[src/rtl/fetch_unit.sv]
// Instruction fetch stage: owns the PC, addresses inst_mem and presents one
// registered fetch slot to decode under a valid/ready handshake.
module fetch_unit #(
   parameter int unsigned           MEM_SIZE   = 1024,
   parameter logic [31:0]           RESET_PC   = 32'h0,
   parameter int unsigned           INST_WIDTH = 32,
   parameter logic [INST_WIDTH-1:0] NOP_INST   = INST_WIDTH'(32'h0000_0013)
) (
   input  logic                            i_clk,
   input  logic                            i_rst_n,
   output logic [$clog2(MEM_SIZE)-1:0]     o_imem_addr,
   input  logic [INST_WIDTH-1:0]           i_imem_inst,
   input  logic                            i_redirect_valid,
   input  logic [31:0]                     i_redirect_pc,
   output logic                            o_fetch_valid,
   input  logic                            i_fetch_ready,
   output logic [31:0]                     o_fetch_pc,
   output logic [INST_WIDTH-1:0]           o_fetch_inst,
   output logic                            o_fetch_misaligned
);

   localparam int unsigned ADDR_W = $clog2(MEM_SIZE);

   typedef enum logic [1:0] {
      ST_BOOT,
      ST_RUN,
      ST_FAULT
   } state_e;

   state_e                state_q, state_d;
   logic [31:0]           pc_q, pc_d;
   logic                  valid_q, valid_d;
   logic [31:0]           slot_pc_q, slot_pc_d;
   logic [INST_WIDTH-1:0] slot_inst_q, slot_inst_d;
   logic                  slot_mis_q, slot_mis_d;

   logic slot_free;
   logic redirect_mis;

   assign slot_free    = !valid_q || i_fetch_ready;
   assign redirect_mis = |i_redirect_pc[1:0];

   // NOTE: every next-state signal takes its held value first, so no path can infer a latch.
   always_comb begin
      state_d     = state_q;
      pc_d        = pc_q;
      valid_d     = valid_q;
      slot_pc_d   = slot_pc_q;
      slot_inst_d = slot_inst_q;
      slot_mis_d  = slot_mis_q;

      if (i_redirect_valid) begin
         // Redirect wins over stall and handshake; a slot accepted this cycle is simply gone.
         pc_d = i_redirect_pc;
         if (redirect_mis) begin
            state_d     = ST_FAULT;
            valid_d     = 1'b1;
            slot_pc_d   = i_redirect_pc;
            slot_inst_d = NOP_INST;
            slot_mis_d  = 1'b1;
         end else begin
            state_d = ST_RUN;
            valid_d = 1'b0;
         end
      end else begin
         unique case (state_q)
            ST_BOOT: begin
               state_d = ST_RUN;
            end
            ST_RUN: begin
               if (slot_free) begin
                  valid_d     = 1'b1;
                  slot_pc_d   = pc_q;
                  slot_inst_d = i_imem_inst;
                  slot_mis_d  = 1'b0;
                  pc_d        = pc_q + 32'd4;
               end
            end
            ST_FAULT: begin
               if (valid_q && i_fetch_ready) begin
                  valid_d = 1'b0;
               end
            end
            default: begin
               state_d = ST_BOOT;
            end
         endcase
      end
   end

   // NOTE: state registers use non-blocking assignments so all of them update from the same pre-edge values.
   always_ff @(posedge i_clk or negedge i_rst_n) begin
      if (!i_rst_n) begin
         state_q     <= ST_BOOT;
         pc_q        <= RESET_PC;
         valid_q     <= 1'b0;
         slot_pc_q   <= 32'h0;
         slot_inst_q <= '0;
         slot_mis_q  <= 1'b0;
      end else begin
         state_q     <= state_d;
         pc_q        <= pc_d;
         valid_q     <= valid_d;
         slot_pc_q   <= slot_pc_d;
         slot_inst_q <= slot_inst_d;
         slot_mis_q  <= slot_mis_d;
      end
   end

   assign o_imem_addr        = pc_q[ADDR_W-1:0];
   assign o_fetch_valid      = valid_q;
   assign o_fetch_pc         = slot_pc_q;
   assign o_fetch_inst       = slot_inst_q;
   assign o_fetch_misaligned = slot_mis_q;

endmodule

[config.mk]
export PLATFORM = asap7
export DESIGN_NAME = fetch_unit
export DESIGN_NICKNAME = d
export VERILOG_FILES = /design/src/rtl/fetch_unit.sv
export SDC_FILE = /design/constraint.sdc
export NUM_CORES = 1
export LEC_CHECK = 0
export BUFFER_PORTS_ARGS = -buffer_cell BUFx2_ASAP7_75t_R
export CAP_MARGIN = 20
export CORE_MARGIN = 1.5
export CORE_UTILIZATION = 30
export CORNER = BC
export CTS_CLUSTER_DIAMETER = 30
export DETAILED_ROUTE_END_ITERATION = 16
export GPL_TIMING_DRIVEN = 1
export PLACE_DENSITY = 0.55
export SLEW_MARGIN = 25
export SYNTH_ARGS = -nofsm -noshare
export SYNTH_HDL_FRONTEND = slang
export SYNTH_SLANG_ARGS = --single-unit
[constraint.sdc]
# times in ps, capacitances in fF
create_clock -name i_clk -period 440 [get_ports i_clk]
set_clock_uncertainty 10 [all_clocks]
set_input_delay 22 -clock i_clk [delete_from_list [all_inputs] [get_ports i_clk]]
set_output_delay 22 -clock i_clk [all_outputs]
set_load 1 [all_outputs]
==> results.rst, run 1 <==
.. list-table::
   :header-rows: 1

   * - Metric
     - Value
   * - CTS H-tree depth
     - 3
   * - Cell depth of the worst flop-to-flop path
     - 6
   * - Type of the most critical hold path
     - in -> async
   * - Top sig layer
     - M5
   * - Std-Cell Rows
     - 62
   * - Hold_ws
     - -0.283 ps
   * - Power consumption
     - 0.882 mW
   * - Share of the synthesized area in compound gates (AO/OA/AOI/OAI)
     - 25.9%
   * - Placer congestion estimate
     - 0.515
   * - Predominant post-synthesis flop cell
     - DFFASRHQNx1_ASAP7_75t_R
   * - Placed wire-length estimate after detailed placement
     - 1480 um
   * - Arrival time of the worst setup path
     - 327 ps
   * - Instance count of the mapped netlist
     - 611
   * - Global-route wire length before repair
     - 3430 um
   * - Worst VDD drop
     - 1.88 mV
   * - Drt first pass iters
     - 4
   * - Fraction of post-synthesis cell area in the top cell type by area
     - 44.4%
   * - Worst Setup Start Kind
     - flip-flop
   * - Pin count of the biggest net entering global routing
     - 74
   * - Achievable frequency
     - 3.34 GHz
   * - Clock Pin Slew Worst Setup and Hold Paths
     - 25 ps
   * - Remaining antenna violation count
     - 0
   * - Global router's overall resource usage
     - 6.74%
   * - Commonest non-fill, non-tap cell in the layout
     - BUFx2_ASAP7_75t_R
   * - Violation count after the first detailed-routing iteration
     - 177
   * - Layout cell share with drive strength beyond 1
     - 43.3%
   * - Relative slew slack
     - 47.2%
   * - Total of buffers placed on input and output ports
     - 143
   * - Sink count of the clock tree
     - 100
   * - Total negative setup slack
     - 0 ps
   * - Core region area
     - 282 um^2
   * - WL/cell
     - 2.01 um
   * - Post-route DRC violation count
     - 0
   * - Per-cell via count in the routed design
     - 6.55
   * - P_leak
     - 51.4 nW
   * - Result of the run
     - finished, violations left
   * - Via count of the first global-routing pass
     - 6623
   * - Initial core utilization
     - 30.3%
   * - Most frequent cells in the layout
     - 308 x BUFx2_ASAP7_75t_R, 100 x DFFASRHQNx1_ASAP7_75t_R, 100 x TIEHIx1_ASAP7_75t_R
   * - Post-synthesis cell type count
     - 35
   * - Mean instance size in the synthesized netlist
     - 0.140 um^2
   * - Adder and majority gate portion of the synthesized area
     - 0%
   * - Required time at the worst-slack endpoint
     - 468 ps
   * - Pins over their slew limit
     - 0
   * - Flip-flop and latch count after synthesis
     - 100
   * - Area growth syn-to-layout
     - 33.9%
   * - Simple logic cell fraction of the synthesized area
     - 18.7%
   * - Leading area contributor after synthesis
     - DFFASRHQNx1_ASAP7_75t_R
   * - DR WL M3
     - 1010 um
   * - Violated checks
     - negative hold slack
   * - Largest fanout on the critical path
     - 43
   * - Insertion delay of the later-clocked pin in the worst-skew pair
     - 51 ps
   * - Proportion of synthesized flip-flops having asynchronous set or reset
     - 100%
   * - CTS root buffer
     - BUFx4_ASAP7_75t_R
   * - Number of CTS-inserted buffers
     - 9
   * - Pwr dens
     - 7710 nW/um^2
   * - Class of the most critical setup path
     - reg -> reg
   * - Die area
     - 395 um^2
   * - Number of nets in the layout
     - 1042
   * - M4 Wirelength
     - 207 um
   * - Number of vias after detailed routing
     - 7224
   * - Overall die height
     - 19.9 um
   * - Actual transition at the worst max-transition pin
     - 169 ps
   * - Top area cells in the synthesized netlist
     - DFFASRHQNx1_ASAP7_75t_R 44%, INVx1_ASAP7_75t_R 5.1%, AO32x1_ASAP7_75t_R 4.9%, BUFx2_ASAP7_75t_R 4.9%, OA21x2_ASAP7_75t_R 4.8%
   * - Main combinational cell family by area after synthesis
     - compound AO/OA/AOI/OAI gates
   * - Hold Vio Cnt, Final
     - 1
   * - Setup repair after global routing missed its margin
     - false
   * - Number of diodes
     - 0
   * - Die span in x
     - 19.9 um
   * - Number of max-capacitance violations reported
     - 0
   * - Number of buffers on the longest clock path
     - 2
   * - Sequential cell area fraction in the yosys report
     - 44.4%
   * - Sum of routed wire length over all layers
     - 2210 um
   * - Number of warnings issued by yosys
     - 1
   * - Count of boundary I/O pins
     - 144
   * - Clock tree from TritonCTS
     - done
   * - Endpoint kind of the worst setup timing path
     - flip-flop
   * - Ratio of final minimum period to clock period
     - 68.0%
   * - Period minus WS final
     - 299 ps
   * - Netlist area before placement
     - 85.4 um^2
   * - M2 wire length
     - 913 um
   * - Synthesized-area fraction occupied by xor and xnor cells
     - 0.376%
   * - Setup-failing EPs final
     - 0
   * - Global-route congestion overflow total
     - 0
[registers in the layout (all words and copies together) (netlist names)]
signal	flops
o_fetch_misaligned	1
o_fetch_pc	32
o_fetch_inst	32
pc_q	32
o_fetch_valid	1
state_q	2
[repair_timing]
item / 4_1_cts / 5_1_grt
setup buffers: 0 / 0
hold endpoints to repair: 116 / 1
hold buffers: 164 / 1
gates resized for setup: 0 / 0
[worst paths after layout]
path | slack (ps) | startpoint | endpoint
worst max-delay path | 141 | state_q[0] | o_fetch_inst[25]
worst min-delay path | -0.3 | i_rst_n | o_fetch_inst[29]
worst max register to register | 141 | state_q[0] | o_fetch_inst[25]
worst min register to register | 29 | o_fetch_inst[1] | o_fetch_inst[1]
max in group asynchronous | 328 | i_rst_n | o_fetch_pc[28]
min in group i_clk | 3 | i_redirect_pc[2] | pc_q[2]
[kinds of logic (layout without fill, tap and decap cells)]
group | Yosys count | count (layout)
compound gates | 183 | 183
xor+xnor | 2 | 2
buf+inv | 162 | 431
flops | 100 | 100
other cells | 1 | 100
simple gates | 163 | 163
[critical path, stage by stage (launching register included)]
cell and delay [ps]:
DFFASRHQNx1_ASAP7_75t_R 62, INVx1_ASAP7_75t_R 21, AO31x2_ASAP7_75t_R 40, NAND2x2_ASAP7_75t_R 74
BUFx6f_ASAP7_75t_R 34, AO32x1_ASAP7_75t_R 24, BUFx2_ASAP7_75t_R 13
[per-stage QoR]
stage | cell area, um^2 | instances | hold WS [ps] | utilization [%] | worst slack, ps
floorplan | 89.7 | 710 | -4.90 | - | 228
global placement | 99.8 | 921 | 26.7 | 35.4 | 155
detailed placement | 99.8 | 921 | 26.7 | 35.4 | 154
CTS | 114 | 1101 | 0.0971 | 40.4 | 138
global route | 114 | 1103 | 0.245 | 40.6 | 126
finish | 114 | 1103 | -0.283 | 40.6 | 141
[synthesized netlist by cell type (2+ instances only)]
| library cell | instances |
|---|---|
| NAND3x1_ASAP7_75t_R | 6 |
| OR2x2_ASAP7_75t_R | 13 |
| AOI22x1_ASAP7_75t_R | 6 |
| OR5x1_ASAP7_75t_R | 16 |
| NOR3x1_ASAP7_75t_R | 6 |
| BUFx2_ASAP7_75t_R | 57 |
| AOI21x1_ASAP7_75t_R | 33 |
| INVx1_ASAP7_75t_R | 100 |
| OR4x1_ASAP7_75t_R | 21 |
| AO22x1_ASAP7_75t_R | 5 |
| DFFASRHQNx1_ASAP7_75t_R | 100 |
| AOI211x1_ASAP7_75t_R | 4 |
| OR3x1_ASAP7_75t_R | 16 |
| AND2x2_ASAP7_75t_R | 10 |
| AND5x1_ASAP7_75t_R | 2 |
| AND3x1_ASAP7_75t_R | 24 |
| NAND2x1_ASAP7_75t_R | 25 |
| OA211x2_ASAP7_75t_R | 12 |
| AO211x2_ASAP7_75t_R | 2 |
| AO21x1_ASAP7_75t_R | 19 |
| NOR2x1_ASAP7_75t_R | 23 |
| AO31x2_ASAP7_75t_R | 2 |
| OA21x2_ASAP7_75t_R | 40 |
| OA31x2_ASAP7_75t_R | 8 |
| BUFx3_ASAP7_75t_R | 3 |
| XNOR2x2_ASAP7_75t_R | 2 |
| AO32x1_ASAP7_75t_R | 36 |
| OAI21x1_ASAP7_75t_R | 13 |
[report_power, final]
part / internal (mW) / switching (mW)
logic: 0.150 / 0.139
clock network: 0.0772 / 0.136
registers: 0.335 / 0.0456
[metal layers]
metal / vias up / track usage [%]
M4: 75 / 2.02
M6: 0 / 0
M3: 426 / 13.0
M1: 2748 / -
M5: 0 / 1.79
M2: 3975 / 16.2
M7: - / 0
[layout make-up]
type | instances | area, um^2
Clock inverter | 6 | 1.06
Timing Repair Buffer | 315 | 23.4
Clock buffer | 10 | 1.15
Inverter | 100 | 4.39
Tie cell | 100 | 4.37
Sequential cell | 100 | 37.9
Tap cell | 124 | 3.62
Multi-Input combinational cell | 348 | 38.4
Fill cell | 1475 | 168
(Power assumes the default switching activity.)
==> run 2, diff against run 1 <==
clock period = 310 ps   (was 440 ps; I/O delays follow)
==> run 2 against run 1 <==
- routed wire length about the same
- setup slack lost 81 ps
- register-to-register slack got worse by 81 ps
- largest power group unchanged
- sequential power is 42% higher
- the flow now finishes without violations
- sequential share of layout area is 0.067 points lower
- largest cell class unchanged
==> results.rst, run 2 (synthesis gave the netlist of run 1 again) <==
.. list-table::
   :header-rows: 1

   * - Metric
     - Value
   * - Result of the run
     - finished, final reports clean
   * - Achievable frequency
     - 3.99 GHz (+19%)
   * - Count of boundary I/O pins
     - 144 (unchanged)
   * - Sum of routed wire length over all layers
     - 2210 um (about the same)
   * - WL/cell
     - 1.98 um (-1.4%)
   * - Setup bufs post-CTS
     - 0 (unchanged)
   * - Final cell count without fillers
     - 1118 (+1.4%)
   * - Insertion delay of the later-clocked pin in the worst-skew pair
     - 50 ps (about the same)
   * - Global-route congestion overflow total
     - 0 (unchanged)
   * - Remaining antenna violation count
     - 0 (unchanged)
   * - Clock tree from TritonCTS
     - done
   * - Number of max-capacitance violations reported
     - 0 (unchanged)
   * - Final standard cell area without fillers
     - 115 um^2 (+0.20%)
   * - CTS H-tree depth
     - 3 (unchanged)
   * - Cell area after placement
     - 100 um^2 (+0.58%)
   * - Placed wire-length estimate after detailed placement
     - 1530 um (+2.9%)
   * - Sink count of the clock tree
     - 100 (unchanged)
   * - Pwr dens
     - 10500 nW/um^2 (+36%)
   * - Period minus WS final
     - 250 ps (-48.8 ps)
   * - Std-Cell Rows
     - 62 (unchanged)
   * - Post-layout utilization of the core
     - 40.6% (+0.083 points)
   * - P_leak
     - 51.7 nW (+0.62%)
   * - Required time at the worst-slack endpoint
     - 337 ps (-130 ps)
   * - Total negative setup slack
     - 0 ps (unchanged)
   * - Placer congestion estimate
     - 0.529 (+2.8%)
   * - Number of nets in the layout
     - 1058 (+1.5%)
   * - Min setup slack post-route
     - 59.6 ps (-81.2 ps)
   * - Worst Setup Start Kind
     - flip-flop
   * - Clock Pin Slew Worst Setup and Hold Paths
     - 23 ps (-2 ps)
   * - CTS root buffer
     - BUFx4_ASAP7_75t_R
   * - Commonest non-fill, non-tap cell in the layout
     - BUFx2_ASAP7_75t_R
   * - Area of the multi-input gates
     - 38.4 um^2 (unchanged)
   * - Most frequent cells in the layout
     - 321 x BUFx2_ASAP7_75t_R, 100 x DFFASRHQNx1_ASAP7_75t_R, 100 x TIEHIx1_ASAP7_75t_R
   * - Global-route wire length before repair
     - 3440 um (+0.26%)
   * - Worst VDD drop
     - 2.41 mV (+29%)
   * - Die span in x
     - 19.9 um (unchanged)
   * - Setup repair after global routing missed its margin
     - false
   * - Post-route DRC violation count
     - 0 (unchanged)
   * - DP Cell Count
     - 927 (+0.65%)
   * - Worst-case setup slack after placement
     - 69.1 ps (-84.8 ps)
   * - Buffers & Inverters on Critical Path
     - 3 (unchanged)
   * - Hold Vio Cnt, Final
     - 0 (-1)
   * - Relative slew slack
     - 53.0% (+5.7 points)
   * - Pin count of the biggest net entering global routing
     - 64 (-14%)
   * - Arrival time of the worst setup path
     - 278 ps (-49 ps)
   * - Count of filler cells inserted in the layout
     - 1524 (+3.3%)
   * - Pins over their slew limit
     - 0 (unchanged)
   * - Total of buffers placed on input and output ports
     - 143 (unchanged)
   * - Die area
     - 395 um^2 (unchanged)
   * - Max stage delay cell, worst path
     - DFFASRHQNx1_ASAP7_75t_R
   * - Type of the most critical hold path
     - in -> reg
   * - Slowest stage delay, CP
     - 61 ps (-13 ps)
   * - Number of buffers on the longest clock path
     - 2 (unchanged)
   * - Number of CTS-inserted buffers
     - 9 (unchanged)
   * - Setup-failing EPs final
     - 0 (unchanged)
   * - Area growth syn-to-layout
     - 34.2%
   * - Initial core utilization
     - 30.3% (unchanged)
   * - Actual transition at the worst max-transition pin
     - 150 ps (-18.4 ps)
   * - Overall die height
     - 19.9 um (unchanged)
   * - Via count of the first global-routing pass
     - 6820 (+3.0%)
   * - Ratio of final minimum period to clock period
     - 80.8% (+13 points)
   * - Endpoint kind of the worst setup timing path
     - flip-flop
   * - Largest fanout on the critical path
     - 47 (+9.3%)
   * - Core region area
     - 282 um^2 (unchanged)
   * - Class of the most critical setup path
     - reg -> reg
   * - Kind of cell adding the most delay to the critical path
     - buffers and inverters
   * - Layout cell share with drive strength beyond 1
     - 44.2% (+0.86 points)
   * - Global router's overall resource usage
     - 6.75% (+0.020 points)
   * - Violation count after the first detailed-routing iteration
     - 164 (-7.3%)
   * - Number of vias after detailed routing
     - 7227 (+0.042%)
   * - Reg area
     - 37.9 um^2 (unchanged)
   * - Number of diodes
     - 0 (unchanged)
   * - Per-cell via count in the routed design
     - 6.46 (-1.3%)
   * - Critical path, cell by cell
     - INVx1 > AO31x2 > BUFx3 > AND2x2 > AOI22x1 > BUFx2
   * - Drt first pass iters
     - 4 (unchanged)
-- run 2: where the power goes --
part           internal [mW]  switching, mW  leakage [nW]
registers              0.475         0.0645          11.7
clock network         0.0856          0.166          1.00
logic                  0.217          0.199          39.0
total                  0.778          0.429          51.7
-- run 2: per-layer routing --
metal	global-route usage, %	vias up	routed length, um	share of wire (%)
M2	16.4	3995	939	42
M3	13.0	385	1000	45
M5	1.75	0	73	3.3
M4	1.93	68	195	8.8
M7	0	-	0	0
M1	-	2779	-	-
M6	0	0	0	0
-- run 2: what timing repair did --
item / 4_1_cts / 5_1_grt
hold buffers: 176 / 0
endpoints found under the hold margin: 127 / 0
gates resized for setup: 0 / 0
-- run 2: area by class of cell --
type | count | share of cell area, %
Sequential cell | 100 | 33.1
Multi-Input combinational cell | 348 | 33.5
Clock buffer | 11 | 0.929
Tie cell | 100 | 3.82
Inverter | 100 | 3.83
Clock inverter | 4 | 0.280
Tap cell | 124 | 3.16
Timing Repair Buffer | 331 | 21.4
-- run 2: path summary, 6_finish.rpt --
| path | from | endpoint | slack [ps] | cells after the start |
|---|---|---|---|---|
| min reg2reg | o_fetch_pc[16] | o_fetch_pc[16] | 29 | 1 |
| max | state_q[0] | o_fetch_inst[0] | 60 | 6 |
| min | i_imem_inst[29] | o_fetch_inst[29] | 3 | 5 |
| max reg2reg | state_q[0] | o_fetch_inst[0] | 60 | 6 |
| min in group asynchronous | i_rst_n | o_fetch_inst[10] | 7 | 5 |
| max in group asynchronous | i_rst_n | o_fetch_pc[11] | 226 | 5 |
-- run 2: worst min-delay path: cells and delay by family --
kind	cells	cell delay, ps
AOI/OAI and AO/OA	1	16
buffers and inverters	4	47
-- run 2: stage by stage --
stage / power [mW] / hold slack (ps)
CTS: 1.22 / 1.01
finish: 1.21 / 3.20
global placement: 0.911 / 20.2
detailed placement: 0.912 / 20.2
global route: 1.26 / 0.991
floorplan: 0.801 / -11.4
==> run 3, diff against run 2 <==
PLACE_DENSITY = 0.56   (was 0.55)
clock period = 220 ps   (was 310 ps; I/O delays follow)
==> run 3 against run 2 <==
- register-to-register slack worse by 56 ps
- cell area is 8.2% higher
- sequential share of layout area decreased by 2.5 points
- global-route usage grew 0.20 points
- power up 51%
- clock power grew 65%
- critical endpoint is now pc_q[31]
- largest power group unchanged
==> results.rst, run 3 (synthesis gave the netlist of run 1 again) <==
.. list-table::
   :header-rows: 1

   * - Metric
     - Value
   * - Number of CTS-inserted buffers
     - 9 (unchanged)
   * - Max stage delay cell, worst path
     - OR5x2_ASAP7_75t_R
   * - Via count of the first global-routing pass
     - 7029 (+3.1%)
   * - Clock Pin Slew Worst Setup and Hold Paths
     - 26 ps (+3 ps)
   * - Most frequent cells in the layout
     - 378 x BUFx2_ASAP7_75t_R, 100 x DFFASRHQNx1_ASAP7_75t_R, 100 x TIEHIx1_ASAP7_75t_R
   * - Worst Setup Start Kind
     - flip-flop
   * - Count of filler cells inserted in the layout
     - 1451 (-4.8%)
   * - Min setup slack post-route
     - 3.83 ps (-55.7 ps)
   * - CTS root buffer
     - BUFx4_ASAP7_75t_R
   * - Hold Vio Cnt, Final
     - 0 (unchanged)
   * - Die area
     - 395 um^2 (unchanged)
   * - Type of the most critical hold path
     - in -> reg
   * - Period minus WS final
     - 216 ps (-34.3 ps)
   * - Class of the most critical setup path
     - reg -> reg
   * - Arrival time of the worst setup path
     - 245 ps (-33 ps)
   * - Setup-failing EPs final
     - 0 (unchanged)
   * - WL/cell
     - 1.96 um (-0.86%)
   * - Violation count after the first detailed-routing iteration
     - 222 (+35%)
   * - Buffers & Inverters on Critical Path
     - 1 (-2)
   * - Number of diodes
     - 0 (unchanged)
   * - Die span in x
     - 19.9 um (unchanged)
   * - Layout cell share with drive strength beyond 1
     - 49.5% (+5.4 points)
   * - Slowest stage delay, CP
     - 53 ps (-9 ps)
   * - Initial core utilization
     - 30.3% (unchanged)
   * - Per-cell via count in the routed design
     - 6.43 (-0.50%)
   * - Commonest non-fill, non-tap cell in the layout
     - BUFx2_ASAP7_75t_R
   * - CTS H-tree depth
     - 3 (unchanged)
   * - Placer congestion estimate
     - 0.531 (+0.28%)
   * - Clock tree from TritonCTS
     - done
   * - Total negative setup slack
     - 0 ps (unchanged)
   * - Total of buffers placed on input and output ports
     - 143 (unchanged)
   * - Setup repair after global routing missed its margin
     - true
   * - Count of boundary I/O pins
     - 144 (unchanged)
   * - Largest fanout on the critical path
     - 9 (-81%)
   * - Required time at the worst-slack endpoint
     - 248 ps (-89 ps)
   * - Post-route DRC violation count
     - 0 (unchanged)
   * - Number of nets in the layout
     - 1159 (+9.5%)
   * - Critical path, cell by cell
     - OR5x2 > OR3x2 > BUFx3 > OA31x2 > AOI211x1
   * - Global-route wire length before repair
     - 3540 um (+3.2%)
   * - Number of max-capacitance violations reported
     - 0 (unchanged)
   * - Worst-case setup slack after placement
     - -1.39 ps (-70.5 ps)
   * - Area growth syn-to-layout
     - 45.2%
   * - Global router's overall resource usage
     - 6.95% (+0.20 points)
   * - Sink count of the clock tree
     - 100 (unchanged)
   * - Kind of cell adding the most delay to the critical path
     - simple AND/OR/NAND/NOR gates
   * - Remaining antenna violation count
     - 0 (unchanged)
   * - Pins over their slew limit
     - 0 (unchanged)
   * - Insertion delay of the later-clocked pin in the worst-skew pair
     - 54 ps (+4 ps)
   * - Relative slew slack
     - 39.7% (-13 points)
   * - Global-route congestion overflow total
     - 0 (unchanged)
   * - Drt first pass iters
     - 4 (unchanged)
   * - Placed wire-length estimate after detailed placement
     - 1590 um (+4.0%)
   * - Sum of routed wire length over all layers
     - 2390 um (+8.2%)
   * - Number of vias after detailed routing
     - 7847 (+8.6%)
   * - Endpoint kind of the worst setup timing path
     - flip-flop
   * - Core region area
     - 282 um^2 (unchanged)
   * - Actual transition at the worst max-transition pin
     - 193 ps (+42.4 ps)
   * - Worst VDD drop
     - 3.75 mV (+56%)
   * - Achievable frequency
     - 4.63 GHz (+16%)
   * - Ratio of final minimum period to clock period
     - 98.3% (+17 points)
   * - Pin count of the biggest net entering global routing
     - 100 (+56%)
   * - Pwr dens
     - 14700 nW/um^2 (+40%)
   * - Result of the run
     - finished, final reports clean
   * - Overall die height
     - 19.9 um (unchanged)
   * - Number of buffers on the longest clock path
     - 2 (unchanged)
   * - P_leak
     - 58.7 nW (+14%)
   * - Std-Cell Rows
     - 62 (unchanged)
[run 3: worst paths after layout]
check                                 start                to  slack [ps]  cells past startpoint
setup / recovery                    pc_q[6]          pc_q[31]           4                      5
hold / removal             i_redirect_valid        state_q[0]        0.07                      4
setup reg to reg                    pc_q[6]          pc_q[31]           4                      5
hold reg to reg             o_fetch_inst[1]   o_fetch_inst[1]          29                      1
max in group asynchronous           i_rst_n           pc_q[0]         113                      7
min in group asynchronous           i_rst_n  o_fetch_inst[28]           8                      7
[run 3: timing repair]
item,in CTS,in global routing
resized for setup,1,1
setup endpoints to repair,4,14
endpoints found under the hold margin,198,20
setup buffers,0,3
pin swaps,0,1
hold buffers,198,37
[run 3: layout make-up]
class                           instances  area (um^2)  share of cell area [%]
Multi-Input combinational cell        348         38.5                    31.0
Sequential cell                       100         37.9                    30.6
Timing Repair Buffer                  432         32.7                    26.4
Inverter                              100         4.39                    3.54
Tie cell                              100         4.37                    3.53
Tap cell                              124         3.62                    2.92
Clock inverter                          7         1.63                    1.32
Clock buffer                            9        0.919                   0.741
[run 3: tightest hold or removal path, stage by stage]
cell and delay (ps):
BUFx2_ASAP7_75t_R 10, BUFx2_ASAP7_75t_R 16, BUFx3_ASAP7_75t_R 29, OAI21x1_ASAP7_75t_R 10
[run 3: power by group]
part	internal [mW]	switching [mW]	total, mW
Clock	0.131	0.285	0.416
Sequential	0.670	0.0670	0.737
Combinational	0.352	0.322	0.673
Total	1.15	0.674	1.83
[run 3: stage by stage]
stage	std cells	area, um^2	utilization (%)	power (mW)	hold slack, ps
5_1_grt	1220	124	44.0	1.90	0.154
2_1_floorplan	710	89.7	-	1.13	-15.9
3_5_place_dp	966	104	36.9	1.33	-5.22
4_1_cts	1180	121	42.9	1.82	-16.5
6_report	1220	124	44.0	1.83	0.0725
3_3_place_gp	966	104	36.9	1.33	-5.27
[run 3: metal layers]
metal | wire, um | GRT usage (%) | vias up | part of all wire, %
M7 | 0 | 0 | - | 0
M6 | 0 | 0 | 0 | 0
M5 | 76 | 1.79 | 0 | 3.2
M4 | 232 | 1.52 | 69 | 9.7
M3 | 1130 | 13.7 | 504 | 47
M2 | 957 | 16.9 | 4292 | 40
M1 | - | - | 2982 | -
